File: config.mk
export PLATFORM = ihp-sg13g2
export DESIGN_NAME = serial_tx_4bits
export DESIGN_NICKNAME = d
export VERILOG_FILES = /design/src/rtl/serial_pkg.sv /design/src/rtl/serial_tx_4bits_baud_tick_gen.sv /design/src/rtl/serial_tx_4bits.sv
export SDC_FILE = /design/constraint.sdc
export NUM_CORES = 1
export LEC_CHECK = 0
export BUFFER_PORTS_ARGS = -buffer_cell sg13g2_buf_2
export CAP_MARGIN = 25
export CELL_PAD_IN_SITES_DETAIL_PLACEMENT = 1
export CELL_PAD_IN_SITES_GLOBAL_PLACEMENT = 2
export CORE_AREA = 17 17 80 83
export CTS_CLUSTER_SIZE = 8
export DETAILED_ROUTE_END_ITERATION = 10
export DIE_AREA = 0 0 97 100
export GPL_ROUTABILITY_DRIVEN = 0
export HOLD_SLACK_MARGIN = 0.1
export PLACE_DENSITY = 0.74
export SYNTH_ARGS = -nofsm -noshare
export SYNTH_HDL_FRONTEND = slang
export SYNTH_SLANG_ARGS = --single-unit
File: constraint.sdc
create_clock -name clk -period 1.5 [get_ports clk]
set_input_delay 0.45 -clock clk [delete_from_list [all_inputs] [get_ports clk]]
set_output_delay 0.45 -clock clk [all_outputs]
set_load 0.005 [all_outputs]
File: src/rtl/serial_pkg.sv
// Shared types and line levels for the serial link.
// Used by the transmitter and its baud tick generator.
package serial_pkg;

  typedef enum logic [1:0] {
    IDLE,
    START,
    DATA,
    STOP
  } tx_state_e;

  localparam logic LINE_IDLE = 1'b1;
  localparam logic START_BIT = 1'b0;
  localparam logic STOP_BIT  = 1'b1;

endpackage

File: src/rtl/serial_tx_4bits_baud_tick_gen.sv
// Bit-period counter for the serial transmitter.
// tick is high on the last cycle of each bit period.
module baud_tick_gen #(
  parameter int CLKS_PER_BIT = 4
) (
  input  logic clk,
  input  logic reset,
  input  logic clear,
  output logic tick
);

  localparam int CNT_W =
    (CLKS_PER_BIT > 1) ? $clog2(CLKS_PER_BIT) : 1;
  localparam logic [CNT_W-1:0] LAST =
    CNT_W'(CLKS_PER_BIT - 1);

  logic [CNT_W-1:0] cnt_q;
  logic [CNT_W-1:0] cnt_d;

  assign tick = (cnt_q == LAST);

  // Next count: cleared, wrapped at the last cycle, else advanced.
  always_comb begin
    cnt_d = cnt_q;
    if (clear || tick) begin
      cnt_d = '0;
    end else begin
      cnt_d = cnt_q + CNT_W'(1);
    end
  end

  // Counter register.
  always_ff @(posedge clk or posedge reset) begin
    if (reset) begin
      cnt_q <= '0;
    end else begin
      cnt_q <= cnt_d;
    end
  end

endmodule

File: src/rtl/serial_tx_4bits.sv
// UART-style parallel-to-serial transmitter.
// Frame: start bit, data LSB-first, stop bit; outputs registered.
module serial_tx_4bits
  import serial_pkg::*;
#(
  parameter int DATA_W       = 4,
  parameter int CLKS_PER_BIT = 4
) (
  input  logic              clk,
  input  logic              reset,
  input  logic [DATA_W-1:0] in_data,
  input  logic              in_valid,
  output logic              in_ready,
  output logic              tx,
  output logic              busy,
  output logic              done
);

  localparam int IDX_W =
    (DATA_W > 1) ? $clog2(DATA_W) : 1;
  localparam logic [IDX_W-1:0] LAST_IDX =
    IDX_W'(DATA_W - 1);

  tx_state_e         state_q, state_d;
  logic [DATA_W-1:0] shift_q, shift_d;
  logic [IDX_W-1:0]  idx_q, idx_d;
  logic              tx_q, tx_d;
  logic              ready_q, ready_d;
  logic              busy_q, busy_d;
  logic              done_q, done_d;
  logic              clear;
  logic              tick;
  logic [DATA_W-1:0] shift_sh;

  assign shift_sh = shift_q >> 1;
  assign clear    = (state_q == IDLE);

  assign tx       = tx_q;
  assign in_ready = ready_q;
  assign busy     = busy_q;
  assign done     = done_q;

  baud_tick_gen #(
    .CLKS_PER_BIT(CLKS_PER_BIT)
  ) u_baud (
    .clk  (clk),
    .reset(reset),
    .clear(clear),
    .tick (tick)
  );

  // Next state and next registered outputs.
  always_comb begin
    state_d = state_q;
    shift_d = shift_q;
    idx_d   = idx_q;
    tx_d    = tx_q;
    ready_d = ready_q;
    busy_d  = busy_q;
    done_d  = 1'b0;
    unique case (state_q)
      IDLE: begin
        tx_d    = LINE_IDLE;
        ready_d = 1'b1;
        busy_d  = 1'b0;
        if (in_valid && ready_q) begin
          shift_d = in_data;
          state_d = START;
          tx_d    = START_BIT;
          ready_d = 1'b0;
          busy_d  = 1'b1;
        end
      end
      START: begin
        if (tick) begin
          state_d = DATA;
          tx_d    = shift_q[0];
          idx_d   = '0;
        end
      end
      DATA: begin
        if (tick) begin
          if (idx_q == LAST_IDX) begin
            state_d = STOP;
            tx_d    = STOP_BIT;
          end else begin
            shift_d = shift_sh;
            idx_d   = idx_q + IDX_W'(1);
            tx_d    = shift_sh[0];
          end
        end
      end
      STOP: begin
        if (tick) begin
          state_d = IDLE;
          ready_d = 1'b1;
          busy_d  = 1'b0;
          done_d  = 1'b1;
        end
      end
      default: begin
        state_d = IDLE;
        tx_d    = LINE_IDLE;
        ready_d = 1'b1;
        busy_d  = 1'b0;
      end
    endcase
  end

  // State, datapath and output registers.
  always_ff @(posedge clk or posedge reset) begin
    if (reset) begin
      state_q <= IDLE;
      shift_q <= '0;
      idx_q   <= '0;
      tx_q    <= LINE_IDLE;
      ready_q <= 1'b1;
      busy_q  <= 1'b0;
      done_q  <= 1'b0;
    end else begin
      state_q <= state_d;
      shift_q <= shift_d;
      idx_q   <= idx_d;
      tx_q    <= tx_d;
      ready_q <= ready_d;
      busy_q  <= busy_d;
      done_q  <= done_d;
    end
  end

endmodule
# After elaboration in Yosys (flattened, before gate mapping)
# Index checks and enable logic that the tools add are counted.
dict set report totals {
  out_inout_bits 4
  inputBits 7
  reg_bits 14
  elab_cells 59
}
dict set report op_classes {
  add_sub_neg 2
  reduce_logical 12
  mux 26
  eq_ne 11
}
# cell n
set ops {}
lappend ops {{$mux 2} 8}
lappend ops {{$mux 4} 3}
lappend ops {{$mux 1} 9}
lappend ops {{$eq 2x2->1 const B} 4}
lappend ops {{$pmux 2 s4} 1}
lappend ops {{$pmux 4 s2} 1}
lappend ops {{$reduce_and 4->1} 2}
lappend ops {{$ne 2x1->1 const B} 3}
lappend ops {{$ne 2x2->1 const B} 3}
lappend ops {{$reduce_bool 2->1} 3}
lappend ops {{$reduce_and 5->1} 1}
lappend ops {{$add 2x1->2 const B} 2}
lappend ops {{$pmux 1 s2} 2}
lappend ops {{$pmux 2 s2} 1}
lappend ops {{$pmux 1 s3} 1}
lappend ops {{$reduce_and 3->1} 1}
lappend ops {{$reduce_bool 3->1} 1}
lappend ops {{$eq 2x1->1 const B} 1}
lappend ops {{$logic_not 2->1} 1}
lappend ops {{$reduce_and 2->1} 1}
lappend ops {{$logic_and 1x1->1} 1}
lappend ops {{$logic_or 1x1->1} 1}

# Depth between registers and ports, before layout
# Gate-level depths: netlist of the first run.
dict set report logic_depth {
  depth_word 4
  ltp_mapped 5
  ltp_nobuf 4
}

# By module
# Synthesis of the first run repeated with hierarchy kept, for this count alone.
dict set report unflattened {
  cells_unflattened 68
  hier_area_um2 1246.5
}
# module n_inst area_per_inst_um2 cells_each
set by_module_without_submodules {}
lappend by_module_without_submodules {serial_tx_4bits 1 1104.9 61}
lappend by_module_without_submodules {baud_tick_gen 1 141.5 7}

# Least setup slack after synthesis of the first run
# Ideal clock, no wire load.
dict set report synth_path {
  path_kind {register -> register}
  startpoint {reg state_q[0]}
  endpoint {reg shift_q[0]}
  n_path_buf 1
  t_required_ns 1.378
  t_arrival_ns 0.891
  period_less_slack_ns 1.013
  stages_incl_launch_ff 6
  setup_ns 0.122
  path_slack_ns 0.487
  path_cell_list {dfrbpq_1 buf_8 nand2b_2 nand2b_1 o21ai_1 mux2_1}
}
dict set report synth_between {
  elab_chain_cells 3
}
# element line
set synth_lines {}
lappend synth_lines {{start, declared} serial_tx_4bits.sv:24} ;# tx_state_e state_q, state_d;
lappend synth_lines {{start signal, assigned} serial_tx_4bits.sv:121} ;# state_q <= state_d;
lappend synth_lines {{$eq 2x2->1 / $logic_not 2->1 (equally long branches)} serial_tx_4bits.sv:61} ;# unique case (state_q)
lappend synth_lines {{$ne 2x2->1 (no line), or another cell as far along} --}
lappend synth_lines {{$reduce_and 4->1 (no line)} --}
lappend synth_lines {{end signal, assigned} serial_tx_4bits.sv:122} ;# shift_q <= shift_d;
lappend synth_lines {{end, declared} serial_tx_4bits.sv:25} ;# logic [DATA_W-1:0] shift_q, shift_d;
# Parallel ways exist; a longest one is shown, timed or not.
# A chain may end at the register's enable or synchronous reset.

# Worst setup path in the final report of the first run
dict set report layout_path {
  startpoint {reg state_q[1]}
  endpoint {reg shift_q[3]}
}
# Same word-level chain as after synthesis.

==> metrics.cfg, run 1 <==
[outcome]
status = completed

[power]
combPwrFrac = 0.299
ir_drop_uv = 4002
clockPowerShare = 0.082
switching_share = 0.2615
power_w = 0.001347
p_per_area_nw_per_um2 = 993.5
p_sw_w = 0.0003522
p_seq_frac = 0.618
p_int_w = 0.0009942
p_leak_nw = 148.8

[setup_path]
r2r-start = state_q[1]$_DFFE_PP0P_
worst_setup_path_start_kind = register
worstPathMaxFanout = 8
worst-setup-path-type = register to register
end_kind = register
cp_data_required_time_ns = 1.56
crit_path_start = state_q[1]$_DFFE_PP0P_
worstPathArrival_ns = 1.20

[layout]
final_util = 0.3591
nets = 90
fill_cells = 267
multi_input_area_um2 = 497.1
antenna_cells = 0
regArea_um2 = 685.8
synthToLayoutAreaGrowth_pct = 6.867
drive_gt1_frac = 0.2469

[grt]
gr-total-overflow = 0
grt_pass1_vias = 551
track_usage = 0.03287
grt_first_pass_wirelength_um = 3268
antenna_found_initial = 0
grt_max_degree = 9

[place]
pre_cts_slack_ns = 0.3705
hpwlAfterDp_um = 1482
io_buffer_count = 10

[synthesis]
synth.most_common_cell = dfrbpq_1
syn_inst = 68
syn-cell-area_um2 = 1268
synth_seq_area_share = 0.5408
ys_warn_count = 1
synth_fp_nets = 75
synth.avg_cell_area_um2 = 18.65
synth_common_cells = dfrbpq_1 (14), nor2_1 (8), inv_1 (7), o21ai_1 (7)
ys_types = 18
synthFlopType = dfrbpq_1
synth_seq_cells = 14
netlist.area_leader.share = 0.5408
synth.area.top_cells = dfrbpq_1 (54%), mux2_1 (7.2%), o21ai_1 (5.0%)
yosysTopAreaCell = dfrbpq_1

[timing]
post-route-period-util = 0.7558
grt_setup_unrepaired = false
setup_slack_ns = 0.3663
worstMarginPinSlew_ns = 0.2788
hold_viol = 0
max_freq_mhz = 882.1
setup_viol = 0
hold_ws_ns = 0.3266
slew-limit-headroom = 0.8888
drv_fanout = 0
final.setup_skew_ns = 0.004995
period_minus_slack_ns = 1.134
tns_ns = 0
slew_viol_final = 0

[cts]
clk_latency_ns = 0.17
cts_hold_buf = 0
post-cts-setup-buffers = 0
cts.sinks = 14
path_clk_slew_ns = 0.07
cts_tree = built
numCtsBuffers = 3
cts_resized = 0
htreeDepth = 1
cts_root_buffer = buf_2
clk_path_buf_depth = 2

[detailed_routing]
wl_per_cell_um = 23.93
drt-total-wl_um = 1938
drc = 0
vias = 513
drtPass1Iterations = 4
ant_nets = 0
drtIter0Drc = 35
vias_per_cell = 6.333

[floorplanning]
dieArea_um2 = 9700
rows = 16
start_util = 0.3361
die_y_um = 100
dieWidth_um = 97
num_tap_cells = 0
ioPinCount = 11
core_area_um2 = 3774

[hold_path]
min_from = shift_q[0]$_DFFE_PP0P_
hold_path.class = register to register

[flow_run]
max-cap-violations = 0

## sequential cells by signal, summed over array words and instances (netlist names)
name,count
shift_q,4
in_ready,1
done,1
state_q,2
u_baud.cnt_q,2
busy,1
tx,1
idx_q,2
## worst max-delay path, stage by stage, from the launching register on
cell and delay (ns):
dfrbpq_1 0.29, nand2b_2 0.15, nand2b_1 0.12, o21ai_1 0.24
mux2_1 0.22
## power groups by stage
stage	clock network, W	registers [W]	logic, W
after floorplan	0	0.000808	0.000376
after detailed placement	0	0.000845	0.000403
final	0.000111	0.000833	0.000403
after global placement	0	0.000843	0.000401
after CTS	0.000116	0.000834	0.000409
after global routing	0.000133	0.000848	0.000456
## logic make-up after synthesis
family                    Yosys count  share of synthesized area
xor gates and xnor gates            2                    0.02289
and+or+nand+nor                    22                     0.1531
buffers and inverters               9                    0.06724
muxes                               8                     0.1187
DFF                                14                     0.5408
AOI/OAI and AO/OA                  13                    0.09728
## path summary, 6_finish.rpt
| kind | to | cells past startpoint | slack, ns |
|---|---|---|---|
| setup / recovery | shift_q[3]$_DFFE_PP0P_ | 4 | 0.37 |
| hold / removal | shift_q[0]$_DFFE_PP0P_ | 1 | 0.33 |
| setup reg to reg | shift_q[3]$_DFFE_PP0P_ | 4 | 0.37 |
| hold reg to reg | shift_q[0]$_DFFE_PP0P_ | 1 | 0.33 |
| max in group asynchronous | state_q[1]$_DFFE_PP0P_ | 3 | 0.66 |
| min in group asynchronous | tx$_DFFE_PP1P_ | 2 | 0.65 |
## cell type report
type | instances | area share
Multi-Input combinational cell | 45 | 0.3668
Sequential cell | 14 | 0.5060
Inverter | 7 | 0.02811
Clock buffer | 3 | 0.02008
Timing Repair Buffer | 12 | 0.07898
## placed cells by master (no fill, tap or decap), drive strengths merged
cell type | synthesis | layout
nand2b | 3 | 3
a21oi | 5 | 5
a221oi | 1 | 1
nor2 | 8 | 8
buf | 2 | 15
nor3 | 2 | 2
o21ai | 7 | 7
nand3 | 2 | 2
and4 | 1 | 1
inv | 7 | 7
and2 | 1 | 1
xnor2 | 2 | 2
nand2 | 5 | 5
mux2 | 8 | 8
dfrbpq | 14 | 14
## routing by layer
layer | wire, um | global-route usage | up-vias
Metal1 | - | - | 266
Metal2 | 1052 | 0.09270 | 241
Metal3 | 860 | 0.04596 | 6
Metal4 | 25 | 0 | 0
Metal5 | 0 | 0 | -
## per-stage QoR
stage                     area (um2)  instances
final                           1355         81
after floorplan                 1268         68
after CTS                       1355         81
after global routing            1355         81
after global placement          1328         78
after detailed placement        1328         78
No activity file was read; power rests on OpenSTA's default activity.
==> run 2, diff against run 1 <==
- clock period: 1.5 -> 1.1 ns (I/O delays scaled with it)
==> metrics.cfg, run 2 (synthesized netlist as in run 1, its figures left out) <==
[setup_path]
end_kind = register
worst-setup-path-type = register to register
worst_setup_path_start_kind = register
cp_data_required_time_ns = 1.17  ; -0.39 ns
reg2reg_slack_ns = 0.15  ; -0.21 ns
crit_slowest_cell = dfrbpq_1
path_cells = buf_1 -> inv_1 -> o21ai_1 -> mux2_1
worstPathMaxFanout = 6  ; -2
critPathMaxStageDelay_ns = 0.26  ; -0.03 ns
worstPathArrival_ns = 1.02  ; -0.18 ns

[layout]
antenna_cells = 0  ; unchanged
largest_reg_flops = 4  ; unchanged
largest_register = shift_q
nets = 99  ; +10%
synthToLayoutAreaGrowth_pct = 12.02
drive_gt1_frac = 0.2222  ; -0.02469
final_cell_mix = dfrbpq_1 (14), buf_2 (14), buf_1 (10)

[cts]
numCtsBuffers = 3  ; unchanged
clk_latency_ns = 0.18  ; about the same
cts.sinks = 14  ; unchanged
cts_tree = built
htreeDepth = 1  ; unchanged
cts_resized = 0  ; unchanged
clk_path_buf_depth = 2  ; unchanged
path_clk_slew_ns = 0.08  ; about the same
cts_root_buffer = buf_2

[outcome]
status = completed

[place]
io_buffer_count = 10  ; unchanged
pre_cts_slack_ns = 0.1174  ; -0.2531 ns
hpwlAfterDp_um = 1642  ; +11%

[power]
p_per_area_nw_per_um2 = 1335  ; +34%
ir_drop_uv = 4773  ; +19%
p_leak_nw = 143.9  ; -3.3%

[grt]
grt_pass1_vias = 559  ; +1.5%
antenna_found_initial = 0  ; unchanged
track_usage = 0.03599  ; +0.003120
grt_first_pass_wirelength_um = 3592  ; +9.9%
grt_max_degree = 8  ; -1
gr-total-overflow = 0  ; unchanged

[floorplanning]
num_tap_cells = 0  ; unchanged
die_y_um = 100  ; unchanged
start_util = 0.3361  ; unchanged
dieArea_um2 = 9700  ; unchanged
ioPinCount = 11  ; unchanged
core_area_um2 = 3774  ; unchanged
dieWidth_um = 97  ; unchanged
rows = 16  ; unchanged

[flow_run]
max-cap-violations = 0  ; unchanged

[timing]
post-route-period-util = 0.8622  ; +0.1064
worstMarginPinSlew_ns = 0.2146  ; -0.06423 ns
max_freq_mhz = 1054  ; +20%
drv_fanout = 0  ; unchanged
hold_ws_ns = 0.3306  ; +0.004006 ns
setup_slack_ns = 0.1515  ; -0.2148 ns
final.setup_skew_ns = 0.003711  ; -0.001284 ns
period_minus_slack_ns = 0.9485  ; -0.1852 ns
slew-limit-headroom = 0.9144  ; +0.02562
setup_viol = 0  ; unchanged
hold_viol = 0  ; unchanged
slew_viol_final = 0  ; unchanged

[detailed_routing]
drtIter0Drc = 22  ; -37%
vias = 535  ; +4.3%
wl_per_cell_um = 24.52  ; +2.5%
vias_per_cell = 5.944  ; -6.1%
drt-total-wl_um = 2207  ; +14%
ant_nets = 0  ; unchanged
drc = 0  ; unchanged
drtPass1Iterations = 4  ; unchanged

[hold_path]
hold_path.class = register to register

-- run 2: changes by cell type in the layout (fill, tap and decap cells not counted), sizes merged --
cell,change
buf,+9
-- run 2: worst max-delay path, delay by kind of cell, from the launching register on --
family	cells	cell delay [ns]
DFF	1	0.26
buffers and inverters	2	0.26
muxes	1	0.18
AOI/OAI and AO/OA	1	0.14
-- run 2: worst paths after layout --
check                                     startpoint                        end  depth (start not counted)
max                           state_q[1]$_DFFE_PP0P_             tx$_DFFE_PP1P_                          4
min                        u_baud.cnt_q[0]$_DFF_PP0_  u_baud.cnt_q[0]$_DFF_PP0_                          1
max reg2reg                   state_q[1]$_DFFE_PP0P_             tx$_DFFE_PP1P_                          4
min reg2reg                u_baud.cnt_q[0]$_DFF_PP0_  u_baud.cnt_q[0]$_DFF_PP0_                          1
max in group asynchronous                      reset       in_ready$_DFFE_PP1P_                          3
min in group asynchronous                      reset     state_q[0]$_DFFE_PP0P_                          3
-- run 2: layer usage --
metal   wire (um)  up-vias  track usage
Metal1          -      284            -
Metal2       1371      251       0.1039
Metal3        835        0      0.04861
Metal4          0        0            0
Metal5          0        -            0
-- run 2: power by group --
part	switching (W)	total [W]	internal [W]
Combinational	0.000287	0.000611	0.000324
Clock	0.000106	0.000161	0.0000552
Sequential	0.000117	0.00112	0.00101
Total	0.000509	0.00190	0.00139
-- run 2: timing repair --
item | in CTS | in global routing
hold buffers | 0 | 0
setup buffers | 0 | 4
endpoints found under the setup margin | 0 | 2
-- run 2: area by class of cell --
| class | count | area, um2 |
|---|---|---|
| multi-input combinational | 45 | 497.1 |
| fill | 277 | 2353 |
| inverter | 7 | 38.10 |
| clock buffer | 3 | 27.22 |
| sequential | 14 | 685.8 |
| timing repair buffer | 21 | 172.4 |
-- run 2: through the flow --
step	util	instance area (um2)	total power (W)	instances	TNS, ns
3_3_place_gp	0.3611	1363	0.001715	83	0
4_1_cts	0.3683	1390	0.001893	86	0
3_5_place_dp	0.3611	1363	0.001735	83	0
2_1_floorplan	-	1268	0.001614	68	0
5_1_grt	0.3764	1421	0.002031	90	-0.0008017
6_report	0.3764	1421	0.001896	90	0
